[src/rtl/sync_fifo_flex_if.sv]
// Handshake/status bundle for sync_fifo_flex: producer/consumer side is the
// master, the FIFO itself is the slave.
interface sync_fifo_flex_if #(
    parameter int DATA_WIDTH = 8,
    parameter int DEPTH      = 16
);
    localparam int ADDR_WIDTH = $clog2(DEPTH);

    logic                  write_enable;
    logic [DATA_WIDTH-1:0] write_data;
    logic                  read_enable;
    logic [DATA_WIDTH-1:0] read_data;
    logic                  read_valid;
    logic                  full;
    logic                  empty;
    logic                  almost_full;
    logic                  almost_empty;
    logic [ADDR_WIDTH:0]   count;
    logic                  overflow;
    logic                  underflow;
    logic                  clear_errors;

    modport master (
        output write_enable, write_data, read_enable, clear_errors,
        input  read_data, read_valid, full, empty, almost_full, almost_empty,
               count, overflow, underflow
    );

    modport slave (
        input  write_enable, write_data, read_enable, clear_errors,
        output read_data, read_valid, full, empty, almost_full, almost_empty,
               count, overflow, underflow
    );
endinterface

[src/rtl/sync_fifo_flex.sv]
// Parametrised single-clock FIFO with standard or first-word-fall-through read,
// programmable almost flags, occupancy count and sticky overflow/underflow.
module sync_fifo_flex #(
    parameter int DATA_WIDTH = 8,
    parameter int DEPTH      = 16,
    parameter int ADDR_WIDTH = $clog2(DEPTH),
    parameter int FWFT       = 0,
    parameter int AF_THRESH  = DEPTH - 2,
    parameter int AE_THRESH  = 2
) (
    input  logic              clk,
    input  logic              reset_n,
    sync_fifo_flex_if.slave   bus
);

    if ((DEPTH < 2) || ((DEPTH & (DEPTH - 1)) != 0)) begin : g_bad_depth
        $error("sync_fifo_flex: DEPTH must be a power of two and >= 2");
    end
    if (ADDR_WIDTH != $clog2(DEPTH)) begin : g_bad_aw
        $error("sync_fifo_flex: ADDR_WIDTH is derived from DEPTH and must not be overridden");
    end
    if ((AF_THRESH < 1) || (AF_THRESH > DEPTH)) begin : g_bad_af
        $error("sync_fifo_flex: AF_THRESH out of range 1..DEPTH");
    end
    if ((AE_THRESH < 0) || (AE_THRESH > DEPTH - 1)) begin : g_bad_ae
        $error("sync_fifo_flex: AE_THRESH out of range 0..DEPTH-1");
    end
    if ((FWFT != 0) && (FWFT != 1)) begin : g_bad_fwft
        $error("sync_fifo_flex: FWFT must be 0 or 1");
    end

    localparam logic [ADDR_WIDTH:0] DEPTH_C = (ADDR_WIDTH + 1)'(DEPTH);
    localparam logic [ADDR_WIDTH:0] AF_C    = (ADDR_WIDTH + 1)'(AF_THRESH);
    localparam logic [ADDR_WIDTH:0] AE_C    = (ADDR_WIDTH + 1)'(AE_THRESH);

    logic [DATA_WIDTH-1:0] mem [DEPTH];
    logic [ADDR_WIDTH-1:0] wr_ptr;
    logic [ADDR_WIDTH-1:0] rd_ptr;
    logic [ADDR_WIDTH:0]   count_q;
    logic [ADDR_WIDTH:0]   count_next;
    logic                  full_q;
    logic                  empty_q;
    logic                  afull_q;
    logic                  aempty_q;
    logic                  overflow_q;
    logic                  underflow_q;
    logic                  wr_acc;
    logic                  rd_acc;

    always_comb begin
        wr_acc     = bus.write_enable && !full_q;
        rd_acc     = bus.read_enable && !empty_q;
        count_next = count_q + (ADDR_WIDTH + 1)'(wr_acc) - (ADDR_WIDTH + 1)'(rd_acc);
    end

    always_ff @(posedge clk) begin
        if (wr_acc) begin
            mem[wr_ptr] <= bus.write_data;
        end
    end

    // Flags are registered from count_next so they move on the same edge as count.
    always_ff @(posedge clk or negedge reset_n) begin
        if (!reset_n) begin
            wr_ptr      <= '0;
            rd_ptr      <= '0;
            count_q     <= '0;
            full_q      <= 1'b0;
            empty_q     <= 1'b1;
            afull_q     <= 1'b0;
            aempty_q    <= 1'b1;
            overflow_q  <= 1'b0;
            underflow_q <= 1'b0;
        end else begin
            if (wr_acc) begin
                wr_ptr <= wr_ptr + ADDR_WIDTH'(1);
            end
            if (rd_acc) begin
                rd_ptr <= rd_ptr + ADDR_WIDTH'(1);
            end
            count_q     <= count_next;
            full_q      <= (count_next == DEPTH_C);
            empty_q     <= (count_next == '0);
            afull_q     <= (count_next >= AF_C);
            aempty_q    <= (count_next <= AE_C);
            overflow_q  <= (bus.write_enable && full_q) || (overflow_q && !bus.clear_errors);
            underflow_q <= (bus.read_enable && empty_q) || (underflow_q && !bus.clear_errors);
        end
    end

    if (FWFT != 0) begin : g_fwft
        // Head word is presented combinationally; forced to zero while empty.
        assign bus.read_data  = empty_q ? '0 : mem[rd_ptr];
        assign bus.read_valid = !empty_q;
    end else begin : g_std
        logic [DATA_WIDTH-1:0] rdata_q;
        logic                  rvalid_q;

        always_ff @(posedge clk or negedge reset_n) begin
            if (!reset_n) begin
                rdata_q  <= '0;
                rvalid_q <= 1'b0;
            end else begin
                rvalid_q <= rd_acc;
                if (rd_acc) begin
                    rdata_q <= mem[rd_ptr];
                end
            end
        end

        assign bus.read_data  = rdata_q;
        assign bus.read_valid = rvalid_q;
    end

    assign bus.full         = full_q;
    assign bus.empty        = empty_q;
    assign bus.almost_full  = afull_q;
    assign bus.almost_empty = aempty_q;
    assign bus.count        = count_q;
    assign bus.overflow     = overflow_q;
    assign bus.underflow    = underflow_q;

endmodule

[src/flat_wrapper.sv]
// flat-port wrapper written by rule: the top's interface ports become plain ports
module sync_fifo_flex_flat 
#(
    parameter int DATA_WIDTH = 8,
    parameter int DEPTH      = 16,
    parameter int ADDR_WIDTH = $clog2(DEPTH),
    parameter int FWFT       = 0,
    parameter int AF_THRESH  = DEPTH - 2,
    parameter int AE_THRESH  = 2
)
  (clk, reset_n, bus_write_enable, bus_write_data, bus_read_enable, bus_clear_errors, bus_read_data, bus_read_valid, bus_full, bus_empty, bus_almost_full, bus_almost_empty, bus_count, bus_overflow, bus_underflow);
  sync_fifo_flex_if #(.DATA_WIDTH(DATA_WIDTH), .DEPTH(DEPTH)) bus_i ();
  input  logic clk;
  input  logic reset_n;
  input wire logic [$bits(bus_i.write_enable)-1:0] bus_write_enable;
  input wire logic [$bits(bus_i.write_data)-1:0] bus_write_data;
  input wire logic [$bits(bus_i.read_enable)-1:0] bus_read_enable;
  input wire logic [$bits(bus_i.clear_errors)-1:0] bus_clear_errors;
  output wire logic [$bits(bus_i.read_data)-1:0] bus_read_data;
  output wire logic [$bits(bus_i.read_valid)-1:0] bus_read_valid;
  output wire logic [$bits(bus_i.full)-1:0] bus_full;
  output wire logic [$bits(bus_i.empty)-1:0] bus_empty;
  output wire logic [$bits(bus_i.almost_full)-1:0] bus_almost_full;
  output wire logic [$bits(bus_i.almost_empty)-1:0] bus_almost_empty;
  output wire logic [$bits(bus_i.count)-1:0] bus_count;
  output wire logic [$bits(bus_i.overflow)-1:0] bus_overflow;
  output wire logic [$bits(bus_i.underflow)-1:0] bus_underflow;
  assign bus_i.write_enable = bus_write_enable;
  assign bus_i.write_data = bus_write_data;
  assign bus_i.read_enable = bus_read_enable;
  assign bus_i.clear_errors = bus_clear_errors;
  assign bus_read_data = bus_i.read_data;
  assign bus_read_valid = bus_i.read_valid;
  assign bus_full = bus_i.full;
  assign bus_empty = bus_i.empty;
  assign bus_almost_full = bus_i.almost_full;
  assign bus_almost_empty = bus_i.almost_empty;
  assign bus_count = bus_i.count;
  assign bus_overflow = bus_i.overflow;
  assign bus_underflow = bus_i.underflow;
  sync_fifo_flex #(.DATA_WIDTH(DATA_WIDTH), .DEPTH(DEPTH), .ADDR_WIDTH(ADDR_WIDTH), .FWFT(FWFT), .AF_THRESH(AF_THRESH), .AE_THRESH(AE_THRESH)) u_core (.clk(clk), .reset_n(reset_n), .bus(bus_i));
endmodule
[config.mk]
export PLATFORM = ihp-sg13g2
export DESIGN_NAME = sync_fifo_flex_flat
export DESIGN_NICKNAME = d
export VERILOG_FILES = /design/src/rtl/sync_fifo_flex_if.sv /design/src/rtl/sync_fifo_flex.sv /design/src/flat_wrapper.sv
export SDC_FILE = /design/constraint.sdc
export NUM_CORES = 1
export LEC_CHECK = 0
export BUFFER_PORTS_ARGS = -buffer_cell sg13g2_buf_4
export CORE_ASPECT_RATIO = 0.75
export CORE_MARGIN = 24
export CORE_UTILIZATION = 60
export DETAILED_ROUTE_END_ITERATION = 10
export PLACE_DENSITY = 0.79
export SLEW_MARGIN = 20
export SYNTH_ARGS = -nofsm -noshare
export SYNTH_HDL_FRONTEND = slang
export SYNTH_SLANG_ARGS = --single-unit
[constraint.sdc]
create_clock -name clk -period 1.3 [get_ports clk]
set_input_delay 0.26 -clock clk [delete_from_list [all_inputs] [get_ports clk]]
set_output_delay 0.26 -clock clk [all_outputs]
set_load 0.005 [all_outputs]
==> summary.txt, run 1 <==
Timing
  • Final worst-path cycle share: 90.3%
  • Max Slew Vio Count: 0
  • Setup TNS: 0 ps
  • RSZ-0062 raised after global routing: no
  • Max-fanout violation count: 1
  • Time the worst path needs with I/O delays and setup: 1170 ps
  • Slew headroom: between 80% and 90%
  • Slew @ Worst Pin: 253 ps
  • Skew final: 8.76 ps
  • Final Hold Fails: 0
  • # setup viols final: 0
  • Max Freq: 852 MHz

Finish
  • Share of post-route cells with drive strength above 1: 15.8%
  • Area grow syn2layout: 22.6%
  • Final Net Count: 791
  • Highest-count cells in the layout ignoring fill and taps: 156 x dfrbpq_1, 148 x mux2_1, 128 x tiehi
  • # diodes: 0
  • Commonest non-fill, non-tap cell in the layout: dfrbpq_1
  • Fill cells: slightly below 800

Run
  • Max-cap viol count: 0

Synth
  • Gate Count Post-Synth: around 560
  • Flops & latches, synth: about 160
  • Mean Syn Cell Area: approximately 24 um^2
  • Ys Warns: 1
  • Unique cell type count in the Yosys netlist: 30
  • Post-synthesis sequential area ratio: 56.7%
  • Syn Std Cell Area: 13,500 um^2

Min path
  • Worst Hold Path EP: u_core.mem[4][7]
  • Min-delay src: bus_write_data[7]
  • Hold Path Depth: 2
  • Min-Delay Path Class: in2reg

Drt
  • DR iter-0 viols: about 170
  • DR WL Metal4: 281 um
  • Remaining DRCs: 0
  • Final ANT Viol Nets: 0
  • WL per Instance: about 31 um
  • DR vias: 4,730
  • Metal2 WL: 12,600 um
  • Pre-antenna DRT Iters: 4
  • Metal3 WL: 11,200 um
  • DRT Wirelength: approximately 24,000 um
  • Avg Vias per Cell: roughly 6.1

Placement
  • Hpwl dp: 17,000 um
  • Input/output buffers: 32
  • RePlAce Congestion: 0.496

Power and ir drop
  • Maximum VDD drop: 0.0153 V
  • Total Power: 21.2 mW
  • Switching share of power: 21.9%
  • Share of power burned in registers: between 40% and 50%
  • Leak: 461 nW
  • Psw: 4.65 mW
  • Clock share of power: 24.9%
  • Pwr/cell area: 1290 nW/um^2
  • Int Pwr: 16.6 mW
  • Combinational Power Share: between 20% and 30%

Critical path
  • Reg2Reg Setup Slack: 140 ps
  • Start of the worst register-to-register path: u_core.rd_ptr[1]
  • Critical Path Source Type: register
  • Slowest cell on crit path: dfrbpq_1
  • Critical Path End Type: output pin
  • Critical-path cell list: buf_1, buf_4
  • Worst R2R End: u_core.bus.read_data[2]
  • CP Data Required Time: 1040 ps
  • Max stage delay on crit path: 220 ps
  • Crit path max fanout: 7
  • Worst path arrival time: 910 ps
  • Worst-case reg-to-reg path depth: 6
  • WS Path Type: reg2out

Floorplanning
  • DIE AREA: 39,300 um^2
  • Die height: ~180 um
  • Core ar.: 21,600 um^2
  • I/O pins: 33
  • Row count: 33
  • Die W: between 200 and 250 um
  • Initial core utilization: 62.5%
  • Tapcells: 0

Status
  • Status: finished with violations
  • Failing checks: max-fanout violations

GRT
  • Global-route wire length before repair: 37,500 um
  • Global Route Usage Sum: 8.45%
  • Initial antenna violation count: 0
  • Number of global-route vias before repair: 5,197
  • Gr ovfl total: 0
  • Largest net degree at the start of global routing: 17

CTS
  • CTS H-tree lvls: 5
  • Clk slew on worst S/H paths: around 30 ps
  • Clock Sink Count: 156
  • CTS tree: done
  • CTS buffer count: 49
  • Clock tree buffer depth: 3
  • Root Buffer: buf_8
  • Worst skew pair latency: 370 ps
## logic make-up (layout without fill, tap and decap cells)
kind of cell / count (synthesis) / in the layout / synth area share (%)
simple gates: 111 / 111 / 7.45
mux: 170 / 170 / 26.2
other cells: 1 / 128 / 0.0539
xor+xnor: 12 / 12 / 1.29
buf+inv: 68 / 166 / 5.60
flops: 156 / 156 / 56.7
compound gates: 37 / 37 / 2.73
## per-layer routing
layer / vias to the layer above / track usage, % / share of wire (%)
Metal1: 2438 / - / -
Metal2: 2224 / 20.0 / 52
Metal3: 68 / 14.3 / 47
Metal4: 0 / 0.0567 / 1.2
Metal5: - / 0 / 0
## Yosys cell counts
cell type / count / share of area [%]
buf_4: 11 / 1.2
nor2b_2: 1 / 0.094
tiehi: 1 / 0.054
and2_1: 4 / 0.27
nand2_1: 10 / 0.54
buf_2: 11 / 0.74
nand3_1: 4 / 0.27
nor2b_1: 10 / 0.67
xnor2_1: 12 / 1.3
nor2_1: 25 / 1.3
a21oi_1: 8 / 0.54
nor2_2: 5 / 0.40
nand2b_1: 13 / 0.88
o21ai_1: 13 / 0.88
nor4_1: 11 / 0.89
or2_1: 4 / 0.27
nand2_2: 2 / 0.16
nor3_1: 15 / 1.0
nand4_1: 3 / 0.24
a21o_1: 2 / 0.19
nand3b_1: 1 / 0.094
mux2_1: 148 / 20
inv_1: 10 / 0.40
nor3_2: 1 / 0.12
a22oi_1: 14 / 1.1
or3_1: 2 / 0.19
buf_1: 25 / 1.3
buf_8: 11 / 1.9
mux4_1: 22 / 6.2
dfrbpq_1: 156 / 57
## worst max-delay path by stage
stage                                          to  depth (start not counted)  slack (ps)           startpoint
after detailed placement         u_core.mem[2][5]                          6          20     bus_write_enable
after global placement          u_core.mem[14][7]                          7          50     bus_write_enable
after global routing      u_core.bus.read_data[7]                          7          40     u_core.rd_ptr[0]
after floorplan                 u_core.mem[13][0]                          7         200     bus_write_enable
final                                bus_count[1]                          2         130  u_core.bus.count[1]
after CTS                        u_core.mem[8][0]                          4          60      u_core.bus.full
## sequential cells by signal, summed over array words and instances, names as in the netlist
signal / flops
u_core.mem: 128
u_core.bus.read_data: 8
u_core.bus.count: 5
u_core.rd_ptr: 4
u_core.wr_ptr: 4
u_core.bus.almost_empty: 1
u_core.bus.almost_full: 1
u_core.bus.empty: 1
u_core.bus.full: 1
u_core.bus.overflow: 1
u_core.bus.read_valid: 1
u_core.bus.underflow: 1
## through the flow
stage | hold slack [ps] | instances | area (um^2) | setup WS (ps) | util [%]
finish | 97.3 | 780 | 16500 | 126 | 76.6
CTS | 70.6 | 780 | 16500 | 64.7 | 76.6
detailed placement | 299 | 727 | 15000 | 19.5 | 69.5
global placement | 304 | 727 | 15000 | 49.6 | 69.5
floorplan | 285 | 682 | 14400 | 203 | -
global route | 72.9 | 780 | 16500 | 42.2 | 76.6
## cell type report
class / instances / area, um^2 / share of cell area, %
Timing Repair Buffer: 103 / 1290 / 7.79
Inverter: 10 / 54.4 / 0.330
Sequential cell: 156 / 7640 / 46.3
Tie cell: 128 / 929 / 5.63
Clock buffer: 49 / 1500 / 9.11
Multi-Input combinational cell: 330 / 5070 / 30.7
Clock inverter: 4 / 21.8 / 0.132
## critical path: cells and delay by family (launching register included)
kind	cells	cell delay [ps]
buffers and inverters	2	320
flip-flops	1	220
## repair_timing
| item | CTS | global route |
|---|---|---|
| endpoints found under the setup margin | 0 | 6 |
| setup buffers | 0 | 0 |
| resized for setup | 0 | 1 |
| hold buffers | 0 | 0 |
## power by group through the flow
stage / clock, mW / combinational [mW] / sequential (mW)
final: 5.28 / 5.35 / 10.6
after global routing: 5.53 / 5.79 / 10.8
after CTS: 5.30 / 5.36 / 10.6
after detailed placement: 0 / 5.28 / 10.6
after global placement: 0 / 5.19 / 10.5
after floorplan: 0 / 4.21 / 10.2
No activity file was read; power rests on OpenSTA's default activity.
==> inputs of run 2 (changes only) <==
--- a/config.mk
+++ b/config.mk
@@ -10,5 +10,6 @@
 export CORE_MARGIN = 24
-export CORE_UTILIZATION = 60
+export CORE_UTILIZATION = 30
 export DETAILED_ROUTE_END_ITERATION = 10
-export PLACE_DENSITY = 0.79
+export PLACE_DENSITY = 0.44
+export REMOVE_ABC_BUFFERS = 1
 export SLEW_MARGIN = 20
==> constraint.sdc (replaced) <==
create_clock -name clk -period 1.3 [get_ports clk]
set_input_delay 0.325 -clock clk [delete_from_list [all_inputs] [get_ports clk]]
set_output_delay 0.325 -clock clk [all_outputs]
set_load 0.005 [all_outputs]
==> run 2 against run 1 <==
The run still ends with max-fanout violations unresolved. Fmax fell by 4.9%. Critical path depth increased by 4. Die area up 72%. Global-route usage down 3.2 points. Critical path type is now reg2reg. Largest cell class unchanged. Highest routed layer unchanged.
==> summary.txt, run 2 (synthesized netlist as in run 1, its figures left out) <==
Critical path
  • Critical Path End Type: register
  • Slowest cell on crit path: mux4_1
  • Crit path launch: u_core.rd_ptr[0]
  • Reg2Reg Setup Slack: 70 ps (-70 ps)
  • Critical Path Source Type: register
  • WP buf/inv: 2 (unchanged)
  • Max stage delay on crit path: 300 ps (+80 ps)
  • CP Data Required Time: 1540 ps (+500 ps)
  • Start of the worst register-to-register path: u_core.rd_ptr[0]
  • Worst path arrival time: 1480 ps (+570 ps)
  • Critical-path cell list: buf_8, buf_2, mux4_1, nor2b_1, a21oi_1, o21ai_1
  • Crit path max fanout: 7 (unchanged)
  • Worst path top cell family by delay: multiplexers
  • WS Path Type: reg2reg

Power and ir drop
  • Psw: 4.77 mW (+2.6%)
  • Switching share of power: 22.3% (+0.36 points)
  • Pwr/cell area: 1290 nW/um^2 (about the same)
  • Leak: 1790 nW (+290%)
  • Combinational Power Share: 25.9% (+0.7 points)
  • Maximum VDD drop: 0.0144 V (-5.7%)
  • Clock share of power: 24.7% (-0.2 points)
  • Share of power burned in registers: 49.3% (-0.6 points)
  • Int Pwr: 16.6 mW (+0.42%)

Floorplanning
  • Row count: 47 (+42%)
  • Tapcells: 0 (unchanged)
  • Die height: 232 um (+30%)
  • I/O pins: 33 (unchanged)
  • DIE AREA: 67,800 um^2 (+72%)
  • Die W: 293 um (+32%)
  • Initial core utilization: 31.0% (-31 points)
  • Core ar.: 43,400 um^2 (+100%)

Placement
  • Post-DP Area: 15,100 um^2 (+0.80%)
  • Hpwl dp: 20,100 um (+18%)
  • RePlAce Congestion: 0.464 (-6.5%)
  • Input/output buffers: 32 (unchanged)

GRT
  • Number of global-route vias before repair: 5,194 (-0.058%)
  • Global-route wire length before repair: 39,300 um (+4.9%)
  • Largest net degree at the start of global routing: 17 (unchanged)
  • Initial antenna violation count: 0 (unchanged)
  • Global Route Usage Sum: 5.27% (-3.2 points)
  • Gr ovfl total: 0 (unchanged)

Min path
  • Min-Delay Path Class: in2async

Finish
  • Share of post-route cells with drive strength above 1: 16.9% (+1.1 points)
  • Area grow syn2layout: 23.7%
  • Post-layout util: 38.4% (-38 points)
  • Commonest non-fill, non-tap cell in the layout: dfrbpq_1
  • Highest-count cells in the layout ignoring fill and taps: 155 x dfrbpq_1, 148 x mux2_1, 128 x tiehi
  • Final Net Count: 800 (+1.1%)
  • Final instance area: 16,700 um^2 (+0.92%)
  • # diodes: 0 (unchanged)
  • Largest register FFs: 128 (unchanged)
  • Fill cells: 2,615 (+230%)
  • Largest register by flop count: u_core.mem

Drt
  • Remaining DRCs: 0 (unchanged)
  • Avg Vias per Cell: 5.78 (-4.7%)
  • Pre-antenna DRT Iters: 4 (unchanged)
  • DRT Wirelength: 26,600 um (+11%)
  • DR iter-0 viols: 126 (-28%)
  • Final ANT Viol Nets: 0 (unchanged)
  • WL per Instance: 33.7 um (+9.3%)
  • DR vias: 4,560 (-3.6%)

Timing
  • Hold_ws: 158 ps (+60.9 ps)
  • Time the worst path needs with I/O delays and setup: 1230 ps (+60.7 ps)
  • # setup viols final: 0 (unchanged)
  • RSZ-0062 raised after global routing: no
  • Final Hold Fails: 0 (unchanged)
  • Max Freq: 810 MHz (-4.9%)
  • Final worst-path cycle share: 95.0% (+4.7 points)
  • Skew final: 6.69 ps (-2.07 ps)
  • Setup TNS: 0 ps (unchanged)
  • Slew @ Worst Pin: 285 ps (+31.4 ps)
  • Max-fanout violation count: 1 (unchanged)
  • Max Slew Vio Count: 0 (unchanged)
  • Slew headroom: 88.6% (-1.3 points)

Run
  • Max-cap viol count: 0 (unchanged)

CTS
  • Root Buffer: buf_8
  • CTS tree: done
  • Post-CTS Hold Buffers: 0 (unchanged)
  • Clock Sink Count: 156 (unchanged)
  • CTS H-tree lvls: 5 (unchanged)
  • Worst skew pair latency: 370 ps (about the same)
  • Setup Fix Bufs, Post-CTS: 0 (unchanged)
  • CTS buffer count: 49 (unchanged)
  • Post-CTS sizing: 1 (+1)
  • Clk slew on worst S/H paths: 30 ps (about the same)
  • Clock tree buffer depth: 3 (unchanged)

Status
  • Status: finished with violations
  • Failing checks: max-fanout violations
[run 2: worst paths after layout]
check / to / depth (start not counted)
worst max-delay path: u_core.bus.read_data[6] / 6
worst min-delay path: u_core.bus.overflow / 1
worst max register to register: u_core.bus.read_data[6] / 6
worst min register to register: u_core.bus.overflow / 2
max in group asynchronous: u_core.rd_ptr[1] / 2
min in group clk: u_core.mem[9][7] / 2
[run 2: routing by layer]
layer	track usage (%)	share of wire (%)	routed length, um	up-vias
Metal5	0	0	0	-
Metal4	0.0942	0.66	175	0
Metal3	9.95	51	13600	24
Metal2	11.1	48	12800	2072
Metal1	-	-	-	2464
[run 2: layout make-up]
class | instances | area, um^2 | share of cell area [%]
Tie cell | 128 | 929 | 5.57
Timing Repair Buffer | 112 | 1410 | 8.46
Inverter | 10 | 54.4 | 0.327
Clock inverter | 4 | 21.8 | 0.131
Sequential cell | 156 | 7640 | 45.9
Multi-Input combinational cell | 330 | 5100 | 30.6
Clock buffer | 49 | 1500 | 9.03
[run 2: through the flow]
| stage | setup slack [ps] | total power [mW] | std cells |
|---|---|---|---|
| global route | 8.97 | 22.4 | 789 |
| CTS | 29.5 | 21.6 | 789 |
| finish | 65.5 | 21.4 | 789 |
| global placement | -75.1 | 16.2 | 736 |
| floorplan | -669 | 14.1 | 624 |
| detailed placement | -70.0 | 16.2 | 736 |
[run 2: power groups by stage]
stage	clock, mW	sequential (mW)	combinational, mW
final	5.30	10.6	5.55
after detailed placement	0	10.6	5.58
after global placement	0	10.6	5.57
after global routing	5.59	10.8	6.07
after CTS	5.36	10.6	5.64
after floorplan	0	10.6	3.56
==> inputs of run 3 (changes only) <==
- PLACE_DENSITY: 0.44 -> 0.45
- clock period: 1.3 -> 1.1 ns (I/O delays scaled with it)
==> run 3 against run 2 <==
First-iteration DRC count rose by 14%. Final cell count is 4.2% higher. Highest routed layer is now Metal5. Die area is the same. The flow finishes with violations (max-fanout violations, negative setup slack). Setup slack lost 99 ps.
==> summary.txt, run 3 (synthesized netlist as in run 1, its figures left out) <==
Finish
  • Highest-count cells in the layout ignoring fill and taps: 150 x dfrbpq_1, 148 x mux2_1, 128 x tiehi
  • # diodes: 0 (unchanged)
  • Final Net Count: 833 (+4.1%)
  • Area grow syn2layout: 30.4%
  • Largest register FFs: 128 (unchanged)
  • Largest register by flop count: u_core.mem
  • Share of post-route cells with drive strength above 1: 23.8% (+7.0 points)
  • Final instance area: 17,600 um^2 (+5.4%)
  • Commonest non-fill, non-tap cell in the layout: dfrbpq_1

Timing
  • Final worst-path cycle share: 103% (+8.1 points)
  • Max Slew Vio Count: 0 (unchanged)
  • Max Freq: 882 MHz (+8.9%)
  • Final WS setup: -33.4 ps (-98.9 ps)
  • Slew @ Worst Pin: 244 ps (-40.9 ps)
  • Skew final: 10.7 ps (+3.99 ps)
  • Slew headroom: 90.3% (+1.6 points)
  • Final Hold Fails: 0 (unchanged)
  • # setup viols final: 5 (+5)
  • Time the worst path needs with I/O delays and setup: 1130 ps (-101 ps)
  • Max-fanout violation count: 1 (unchanged)
  • RSZ-0062 raised after global routing: yes

Power and ir drop
  • Pwr/cell area: 1510 nW/um^2 (+18%)
  • Maximum VDD drop: 0.0151 V (+4.4%)
  • Leak: 1760 nW (-2.1%)

Drt
  • Pre-antenna DRT Iters: 4 (unchanged)
  • Remaining DRCs: 0 (unchanged)
  • DRT Wirelength: 27,600 um (+3.9%)
  • DR iter-0 viols: 144 (+14%)
  • Avg Vias per Cell: 5.70 (-1.4%)
  • DR vias: 4,684 (+2.7%)
  • Final ANT Viol Nets: 0 (unchanged)
  • WL per Instance: 33.6 um (-0.24%)

GRT
  • Gr ovfl total: 0 (unchanged)
  • Metal4 Usage GRT: 0% (-0.094 points)
  • GR Layer Usage Metal3: 10.3% (+0.40 points)
  • Metal2 Track Usage GR: 11.3% (+0.26 points)
  • Largest net degree at the start of global routing: 17 (unchanged)
  • Global-route wire length before repair: 40,600 um (+3.1%)
  • Initial antenna violation count: 0 (unchanged)
  • Gr busiest metal: Metal2
  • Number of global-route vias before repair: 5,274 (+1.5%)
  • Global Route Usage Sum: 5.42% (+0.15 points)

Floorplanning
  • Row count: 47 (unchanged)
  • Core ar.: 43,400 um^2 (unchanged)
  • Initial core utilization: 31.0% (unchanged)
  • Die height: 232 um (unchanged)
  • Tapcells: 0 (unchanged)
  • I/O pins: 33 (unchanged)
  • DIE AREA: 67,800 um^2 (unchanged)
  • Die W: 293 um (unchanged)

Run
  • Max-cap viol count: 0 (unchanged)

Placement
  • Dpl ws: -209 ps (-139 ps)
  • Hpwl dp: 20,500 um (+2.0%)
  • Input/output buffers: 32 (unchanged)
  • RePlAce Congestion: 0.466 (+0.41%)
  • Post-DP Area: 15,300 um^2 (+1.5%)

CTS
  • CTS H-tree lvls: 5 (unchanged)
  • Post-CTS Hold Buffers: 0 (unchanged)
  • Clk slew on worst S/H paths: 30 ps (about the same)
  • CTS tree: done
  • Clock Sink Count: 156 (unchanged)
  • Root Buffer: buf_8
  • CTS buffer count: 49 (unchanged)
  • Clock tree buffer depth: 3 (unchanged)
  • Worst skew pair latency: 370 ps (about the same)

Critical path
  • Crit path max fanout: 8 (+1)
  • Critical-path cell list: buf_1, buf_8, buf_16, mux2_1, nor3_2, nor4_2, a22oi_1, o21ai_1
  • Critical Path Source Type: register
  • WS Path Type: reg2reg
  • Slowest cell on crit path: dfrbpq_2
  • Critical Path End Type: register
  • Worst path arrival time: 1380 ps (-100 ps)
  • Max stage delay on crit path: 220 ps (-80 ps)
  • WP buf/inv: 3 (+1)
  • CP Data Required Time: 1350 ps (-190 ps)
  • Worst path top cell family by delay: buffers and inverters

Status
  • Failing checks: max-fanout violations, negative setup slack
  • Status: finished with violations

Min path
  • Min-Delay Path Class: in2reg
-- run 3: cell count changes in the layout (fill, tap and decap cells not counted), sizes merged --
cell	change
buf	+33
-- run 3: worst register-to-register path: cells and delay by family, from the launching register on --
family	cells	stage delay [ps]
mux	1	140
flops	1	220
buf+inv	3	280
compound gates	2	140
simple gates	2	220
-- run 3: power by group --
part	internal (mW)	switching, mW	total (mW)
registers	11.4	1.13	12.5
clock network	4.32	1.94	6.26
logic	4.85	2.95	7.80
total	20.6	6.02	26.6
-- run 3: worst paths after layout --
kind	from	end	slack (ps)	cells after the start
setup / recovery	u_core.rd_ptr[0]	u_core.bus.read_data[5]	-30	8
hold / removal	bus_write_enable	u_core.bus.overflow	100	3
setup reg to reg	u_core.rd_ptr[0]	u_core.bus.read_data[5]	-30	8
hold reg to reg	u_core.mem[0][1]	u_core.mem[0][1]	310	1
max in group asynchronous	reset_n	u_core.bus.count[3]	680	2
min in group asynchronous	reset_n	u_core.bus.overflow	110	1
-- run 3: metal layers --
metal	wire (um)	share of wire (%)
Metal2	13300	48
Metal3	14100	51
Metal4	118	0.43
Metal5	4	0.014
-- run 3: repair_timing --
item | in CTS | in global routing
pin swaps | 1 | 19
setup endpoints to repair | 34 | 118
gates cloned | 0 | 0
gates resized for setup | 35 | 41
setup buffers | 3 | 21
-- run 3: cell type report --
type | instances | area, um^2
Inverter | 10 | 56.2
Sequential cell | 156 | 7650
Tie cell | 128 | 929
Timing Repair Buffer | 145 | 2100
Multi-Input combinational cell | 330 | 5310
Clock inverter | 4 | 21.8
Clock buffer | 49 | 1500
Fill cell | 2563 | 25800
-- run 3: per-stage QoR --
step	util, %	TNS [ps]	hold WS, ps	cells	total power, mW
3_3_place_gp	35.3	-21100	293	750	19.4
3_5_place_dp	35.3	-21170	308	750	19.5
4_1_cts	39.6	-51.6	85.4	806	26.3
6_report	40.5	-76.0	103	822	26.6
2_1_floorplan	-	-32950	285	624	16.7
5_1_grt	40.5	-659	78.2	822	27.8
